$ cat src/rtl/exec_sequencer.sv
// Execute-stage sequencer: captures a fetched instruction, classifies it, and steps through
// operand read, ALU strobe and writeback. Optional RMW dummy write via RMW_DUMMY_WRITE_EN.
module exec_sequencer #(
    parameter int REG_WIDTH  = 8,
    parameter int ADDR_WIDTH = 16
) (
    input  logic                  phi1,
    input  logic                  reset,
    input  logic                  instruction_ready,
    input  logic [REG_WIDTH-1:0]  instruction_in,
    input  logic [ADDR_WIDTH-1:0] addr_in,
    input  logic [REG_WIDTH-1:0]  imm_in,
    input  logic [REG_WIDTH-1:0]  mem_rdata,
    input  logic [REG_WIDTH-1:0]  store_data,
    input  logic [REG_WIDTH-1:0]  alu_result,
    output logic                  instruction_done,
    output logic [ADDR_WIDTH-1:0] mem_addr,
    output logic                  mem_we,
    output logic [REG_WIDTH-1:0]  mem_wdata,
    output logic [REG_WIDTH-1:0]  alu_a,
    output logic [REG_WIDTH-1:0]  alu_op,
    output logic                  alu_go,
    output logic                  reg_we,
    output logic [1:0]            store_sel,
    output logic                  seq_err
);

    typedef enum logic [2:0] {
        S_BOOT,
        S_IDLE,
        S_READ,
        S_EXEC,
`ifdef RMW_DUMMY_WRITE_EN
        S_DUMMY,
`endif
        S_WRITE,
        S_DONE
    } state_t;

    typedef enum logic [2:0] {
        C_IMPLIED,
        C_IMM,
        C_LOAD,
        C_STORE,
        C_RMW
    } class_t;

    // Decode on the 6502 aaa/bbb/cc opcode fields; cc=11 has no defined class and runs as IMPLIED.
    function automatic class_t classify(input logic [7:0] op);
        logic [2:0] aaa;
        logic [2:0] bbb;
        class_t     c;
        aaa = op[7:5];
        bbb = op[4:2];
        c   = C_IMPLIED;
        unique case (op[1:0])
            2'b01: begin
                if (aaa == 3'b100)      c = C_STORE;
                else if (bbb == 3'b010) c = C_IMM;
                else                    c = C_LOAD;
            end
            2'b10: begin
                if (aaa == 3'b100)      c = C_STORE;
                else if (aaa == 3'b101) c = (bbb == 3'b000) ? C_IMM : C_LOAD;
                else if (bbb == 3'b010) c = C_IMPLIED;
                else                    c = C_RMW;
            end
            2'b00: begin
                if (aaa == 3'b100)      c = C_STORE;
                else if (aaa == 3'b101) c = (bbb == 3'b000) ? C_IMM : C_LOAD;
                else                    c = C_IMPLIED;
            end
            default: c = C_IMPLIED;
        endcase
        return c;
    endfunction

    state_t                state_q,   state_d;
    class_t                class_q,   class_d;
    logic                  ready_q;
    logic                  seq_err_q, seq_err_d;
    logic [REG_WIDTH-1:0]  opcode_q,  opcode_d;
    logic [REG_WIDTH-1:0]  imm_q,     imm_d;
    logic [REG_WIDTH-1:0]  operand_q, operand_d;
    logic [REG_WIDTH-1:0]  result_q,  result_d;
    logic [ADDR_WIDTH-1:0] addr_q,    addr_d;
    logic                  rise;

    assign rise = instruction_ready & ~ready_q;

    // NOTE: every signal written here gets a default first, so no path can infer a latch.
    always_comb begin
        state_d          = state_q;
        class_d          = class_q;
        seq_err_d        = seq_err_q;
        opcode_d         = opcode_q;
        imm_d            = imm_q;
        operand_d        = operand_q;
        result_d         = result_q;
        addr_d           = addr_q;
        instruction_done = 1'b0;
        mem_addr         = '0;
        mem_we           = 1'b0;
        mem_wdata        = '0;
        alu_a            = '0;
        alu_go           = 1'b0;
        reg_we           = 1'b0;

        unique case (state_q)
            S_BOOT: state_d = S_DONE;
            S_IDLE: begin
                if (rise) begin
                    opcode_d = instruction_in;
                    addr_d   = addr_in;
                    imm_d    = imm_in;
                    class_d  = classify(instruction_in[7:0]);
                    unique case (class_d)
                        C_LOAD, C_RMW: state_d = S_READ;
                        C_STORE:       state_d = S_WRITE;
                        default:       state_d = S_EXEC;
                    endcase
                end
            end
            S_READ: begin
                mem_addr  = addr_q;
                operand_d = mem_rdata;
                state_d   = S_EXEC;
            end
            S_EXEC: begin
                alu_go = 1'b1;
                reg_we = (class_q != C_RMW);
                unique case (class_q)
                    C_LOAD, C_RMW: alu_a = operand_q;
                    C_IMM:         alu_a = imm_q;
                    default:       alu_a = '0;
                endcase
                if (class_q == C_RMW) begin
                    result_d = alu_result;
`ifdef RMW_DUMMY_WRITE_EN
                    state_d  = S_DUMMY;
`else
                    state_d  = S_WRITE;
`endif
                end else begin
                    state_d = S_DONE;
                end
            end
`ifdef RMW_DUMMY_WRITE_EN
            // NMOS bus behaviour: the unmodified operand is written back before the result.
            S_DUMMY: begin
                mem_we    = 1'b1;
                mem_addr  = addr_q;
                mem_wdata = operand_q;
                state_d   = S_WRITE;
            end
`endif
            S_WRITE: begin
                mem_we    = 1'b1;
                mem_addr  = addr_q;
                mem_wdata = (class_q == C_STORE) ? store_data : result_q;
                state_d   = S_DONE;
            end
            S_DONE: begin
                instruction_done = 1'b1;
                state_d          = S_IDLE;
            end
            default: state_d = S_BOOT;
        endcase

        // A new instruction edge can only be accepted in IDLE; DONE drops it silently.
        if (rise && (state_q != S_IDLE) && (state_q != S_DONE)) seq_err_d = 1'b1;
    end

    assign alu_op  = opcode_q;
    assign seq_err = seq_err_q;
    always_comb begin
        unique case (opcode_q[1:0])
            2'b10:   store_sel = 2'b01;
            2'b00:   store_sel = 2'b10;
            default: store_sel = 2'b00;
        endcase
    end

    // NOTE: sequential state uses non-blocking assignments so every register samples pre-edge values.
    always_ff @(posedge phi1 or posedge reset) begin
        if (reset) begin
            state_q   <= S_BOOT;
            class_q   <= C_IMPLIED;
            ready_q   <= 1'b1;
            seq_err_q <= 1'b0;
            opcode_q  <= '0;
            imm_q     <= '0;
            operand_q <= '0;
            result_q  <= '0;
            addr_q    <= '0;
        end else begin
            state_q   <= state_d;
            class_q   <= class_d;
            ready_q   <= instruction_ready;
            seq_err_q <= seq_err_d;
            opcode_q  <= opcode_d;
            imm_q     <= imm_d;
            operand_q <= operand_d;
            result_q  <= result_d;
            addr_q    <= addr_d;
        end
    end

endmodule

$ cat config.mk
export PLATFORM = asap7
export DESIGN_NAME = exec_sequencer
export DESIGN_NICKNAME = d
export VERILOG_FILES = /design/src/rtl/exec_sequencer.sv
export SDC_FILE = /design/constraint.sdc
export NUM_CORES = 1
export LEC_CHECK = 0
export BUFFER_PORTS_ARGS = -buffer_cell BUFx4_ASAP7_75t_R
export CAP_MARGIN = 20
export CORE_ASPECT_RATIO = 1.25
export CORE_MARGIN = 1
export CORE_UTILIZATION = 50
export CORNER = BC
export DETAILED_ROUTE_END_ITERATION = 8
export PLACE_DENSITY = 0.77
export SLEW_MARGIN = 20
export SYNTH_ARGS = -nofsm -noshare
export SYNTH_HDL_FRONTEND = slang
export SYNTH_SLANG_ARGS = --single-unit
$ cat constraint.sdc
# times in ps, capacitances in fF
create_clock -name phi1 -period 250 [get_ports phi1]
set_clock_uncertainty 15 [all_clocks]
set_input_delay 25 -clock phi1 [delete_from_list [all_inputs] [get_ports phi1]]
set_output_delay 25 -clock phi1 [all_outputs]
set_load 1 [all_outputs]
# Yosys cells after proc, flatten, opt, wreduce, memory -nomap -nowiden

Cells that the tools add are included.

Flip-flop bits (word level): 56
Output and inout port bits: 47
Input port bits: 59
Word-level logic and storage cells: 70

Reductions and logical operators: 12
Multiplexer cells: 25
Equal/unequal tests: 22
Bitwise gates (word level): 2

Operators with widths:

| operator             | number |
|---|---|
| $mux W8              | 3 |
| $eq A3 B2 Y1 const B | 7 |
| $eq A3 B3 Y1 const B | 6 |
| $mux W3              | 6 |
| $mux W16             | 1 |
| $pmux W8 S2          | 1 |
| $pmux W3 S5          | 1 |
| $mux W2              | 5 |
| $pmux W3 S3          | 1 |
| $reduce_or A2 Y1     | 4 |
| $eq A3 B1 Y1 const B | 2 |
| $logic_not A3 Y1     | 2 |
| $ne A3 B3 Y1 const B | 2 |
| $pmux W3 S2          | 1 |
| $mux W1              | 5 |
| $eq A2 B2 Y1 const B | 2 |
| $logic_not A2 Y1     | 2 |
| $pmux W2 S2          | 1 |
| $reduce_and A2 Y1    | 2 |
| $ne A3 B1 Y1 const B | 1 |
| $eq A2 B1 Y1 const B | 1 |
| $logic_and A1 B1 Y1  | 2 |
| $ne A2 B2 Y1 const B | 1 |
| $and A1 B1 Y1        | 1 |
| $not A1 Y1           | 1 |

# Longest topological paths before layout

Depth after elaboration: 12
Gate-level depth with buffers: 7
Depth with buffers taken out: 5

# Worst setup path before layout

Ideal clock, no wire load.

Kind: reg2out
From: register state_q[2]
To: output port mem_addr[10]
Setup slack: 57.6 ps
Required time: 210.0 ps
Buffers on the path: 2
Cell stages (with the launch flop): 7
Data arrival time: 152.4 ps
Cell sequence: DFFASRHQNx1 -> INVx1 -> OR3x1 -> BUFx3 -> AND2x4 -> BUFx12f -> NOR2x1

Word-level cells in the longest chain between the ends: 3
Elaborated cells between the ends (all ways): 4
Classes of those cells: 2 x eq/ne; 1 x mux; 1 x reduce/logical

RTL lines:

| what                                                | line | source |
|---|---|---|
| start: declaration                                  | 78   | `state_t state_q, state_d;` |
| start signal: assignment                            | 197  | `state_q <= state_d;` |
| $eq A3 B3 Y1 / $eq A3 B2 Y1 (equally long branches) | 109  | `unique case (state_q)` |
| $reduce_or A2 Y1 (no line) *                        | n/a  |  |
| $mux W16 *                                          | 109  |  |
| end: declaration                                    | 17   | `output logic [ADDR_WIDTH-1:0] mem_addr,` |

Every way passes the cells marked *; elsewhere a longest branch is shown, timed or not.

# Worst setup path after layout

From: register state_q[0]
To: output port mem_addr[9]

Same word-level chain as after synthesis.

==> summary.txt <==
Placement
  • GP Congestion: 0.5471
  • Placed Area: between 50 and 60 µm²
  • Final HPWL DP: approximately 700 µm
  • Place WS: 43.09 ps
  • Buffers added on ports: about 110

Clock tree
  • Clock-pin slew on the worst setup and hold paths: roughly 34 ps
  • Latest clock arrival within the worst-skew pair: 43 ps
  • Clock buffer count from CTS: 5
  • Max clock buf depth: 2
  • TritonCTS clock tree: built
  • Root Driver: BUFx2
  • H-tree levels: 2
  • Clk sinks: 56

STA
  • Number of setup violations in the final report: 0
  • Fin Hold WS: between 4 and 5 ps
  • Final Worst Setup Slack: 5.940 ps
  • Rel. slew slack: between 60 and 70%
  • Period minus WS final: around 240 ps
  • Fmax: approximately 4100 MHz
  • TNS Setup: 0 ps
  • Slew at the pin closest to its max-slew limit: just under 100 ps
  • Final clock period utilization by the worst path: ~98%
  • Final Hold Viols: 0
  • Final Max Slew Viols: 0

Drt
  • DR pass1 iterations: 3
  • 1st-iter DRT viols: 54
  • Highest routed metal layer: M5
  • Vias per cell: between 5 and 6
  • Antenna-violating nets left: 0
  • DR WL/cell: between 1.5 and 2 µm
  • Routed length on M2: between 300 and 400 µm
  • Total number of vias: roughly 3,700
  • M3 Routed Length: 531 µm
  • Routed wire length: 1004 µm
  • Drt drc: 0
  • WL M4: a little under 90 µm

Logic synthesis
  • Post-Syn Area: 43.24 µm²
  • Register area share after synthesis: 49.09%
  • Synth cell types: 28
  • Share of synthesized registers carrying an async set or reset: 100.0%
  • Yosys synthesis warning count: 1
  • Syn Area/Cell: about 0.15 µm²
  • Yosys reg bits: 56
  • Ys flop type: DFFASRHQNx1
  • Mapped Cells: slightly below 300

Floorplanning
  • Die area: around 130 µm²
  • Die width: just over 10 µm
  • Ports: about 110
  • Core area: approximately 85 µm²
  • Initial Utilization: between 50% and 60%
  • Placement row count: 38
  • Die Span Y: approximately 12 µm

Worst setup path
  • Crit path max-delay family: simple AND/OR/NAND/NOR gates
  • Worst setup path startpoint: state_q[0]
  • Slowest cell on the critical path: DFFASRHQNx1
  • Critical Path, Cell by Cell: INVx2, OR3x1, AND2x6, NOR2x1, BUFx4
  • CP Capture Type: output port
  • Worst r2r dst: addr_q[13]
  • WP data required: about 210 ps
  • End of the critical path: mem_addr[9]
  • Critical path launch point type: flip-flop
  • Worst R2R Start: state_q[1]
  • CP arrival: just over 200 ps
  • Flop-to-flop setup slack: ~26 ps
  • Critical path class: flip-flop to output port
  • Critical path buffers and inverters: 2
  • Reg2Reg Depth: 8
  • Crit-path max cell delay: 53 ps
  • Worst Path Max Fanout: 16
  • CP Depth: 5

Global routing
  • Largest net degree at the start of global routing: 23
  • Global route total overflow: 0
  • Number of global-route vias before repair: 3,624
  • First-pass GRT wire length: roughly 1600 µm
  • GR Util All Layers: around 9.8%

Cells and area
  • Post-layout nets: approximately 620
  • Post-route cell area: between 60 and 70 µm²
  • Fill count: 437
  • Register Area: between 20 and 25 µm²
  • Most common cell after layout, fill and taps aside: BUFx2
  • Share of cells above drive strength 1: approximately 55%
  • Multi-input gate area: just under 20 µm²
  • Commonest cells after routing, fill and taps aside: 106 x BUFx2, 105 x BUFx4, 56 x DFFASRHQNx1, 56 x TIEHIx1, 55 x NAND2x1
  • Synth-to-Final Area Change: 54.32%
  • Final antenna diode count: 0

Outcome
  • Outcome: completed

Power and ir drop
  • Power density over cell area: ~28,000 nW/µm²
  • Static Leakage: around 37 nW
  • VDD IR max: 7.663 mV

Hold path
  • Worst Hold Class: input port to flip-flop

Run
  • Max_cap viols: 0
==> synthesized netlist by cell type, types with 2 or more instances <==
library cell | number | area share [%]
BUFx6f | 3 | 1.0
AO32x1 | 2 | 0.54
NAND2x2 | 2 | 0.67
OR3x1 | 5 | 1.0
NAND2x1 | 56 | 11
OA21x2 | 49 | 12
INVx1 | 22 | 2.2
AND2x4 | 2 | 0.67
OA211x2 | 8 | 2.2
BUFx3 | 7 | 1.4
AND3x1 | 7 | 1.4
AO21x1 | 15 | 3.0
OAI21x1 | 3 | 0.81
DFFASRHQNx1 | 56 | 49
OAI22x1 | 8 | 2.7
NOR2x1 | 18 | 3.6
OR4x1 | 2 | 0.47
BUFx2 | 8 | 1.3
AND2x2 | 11 | 2.2
==> report_power, final <==
group	switching, W	internal, W	leakage [nW]	total, W
Sequential	0.000144	0.000575	6.78	0.000719
Clock	0.000102	0.0000636	0.522	0.000165
Combinational	0.000398	0.000565	29.3	0.000962
Total	0.000643	0.00120	36.6	0.00185
==> state kept, by name, indices dropped and copies added, names as in the netlist <==
| name | count |
|---|---|
| addr_q | 16 |
| imm_q | 8 |
| class_q | 3 |
| state_q | 3 |
| ready_q | 1 |
| operand_q | 8 |
| seq_err | 1 |
| alu_op | 8 |
| result_q | 8 |
==> worst min-delay path, cell delays in order <==
cell and delay, ps:
BUFx2 10, BUFx2 12, BUFx4 18, BUFx2 13
==> routing by layer <==
layer / track usage, % / vias to the layer above
M1: - / 1440
M6: 0 / 0
M2: 18.69 / 1923
M7: 0 / -
M4: 3.477 / 74
M5: 3.583 / 0
M3: 21.89 / 236
==> timing repair <==
action / 4_1_cts / 5_1_grt
setup buffers: 1 / 4
pin swaps: 0 / 1
hold buffers: 100 / 1
gates resized for setup: 3 / 4
setup endpoints to repair: 18 / 23
endpoints found under the hold margin: 63 / 1
==> cell type report <==
cell class	count	share of cell area (%)
clock buffers	7	1.071
flip-flops and latches	56	31.81
multi-input cells	194	28.80
well taps	76	3.321
inverters	23	1.529
tie cells	56	3.671
repair buffers	224	29.80
==> per-stage QoR <==
stage	cells	util, %	total power [W]
2_1_floorplan	348	-	0.001398
3_3_place_gp	523	68.42	0.001609
3_5_place_dp	523	68.42	0.001621
4_1_cts	631	78.09	0.001823
5_1_grt	636	78.72	0.001906
6_report	636	78.72	0.001846
==> how the worst min path moves through the flow <==
stage                                 start        end  slack, ps  cells past startpoint
after floorplan           instruction_ready    ready_q       0.03                      0
after global placement    instruction_ready    ready_q         18                      1
after detailed placement  instruction_ready    ready_q         18                      1
after CTS                 instruction_in[0]  alu_op[0]        0.5                      3
after global routing      instruction_ready    ready_q          3                      4
final                     instruction_ready    ready_q          5                      4
==> cell families after synthesis <==
family                    Yosys count  synth area share (%)
AOI/OAI and AO/OA                  87                 21.48
xor gates and xnor gates            1                0.3709
buffers and inverters              42                 6.743
DFF                                56                 49.09
other                               1                0.1011
and+or+nand+nor                   106                 22.22
No activity file was read; power rests on OpenSTA's default activity.
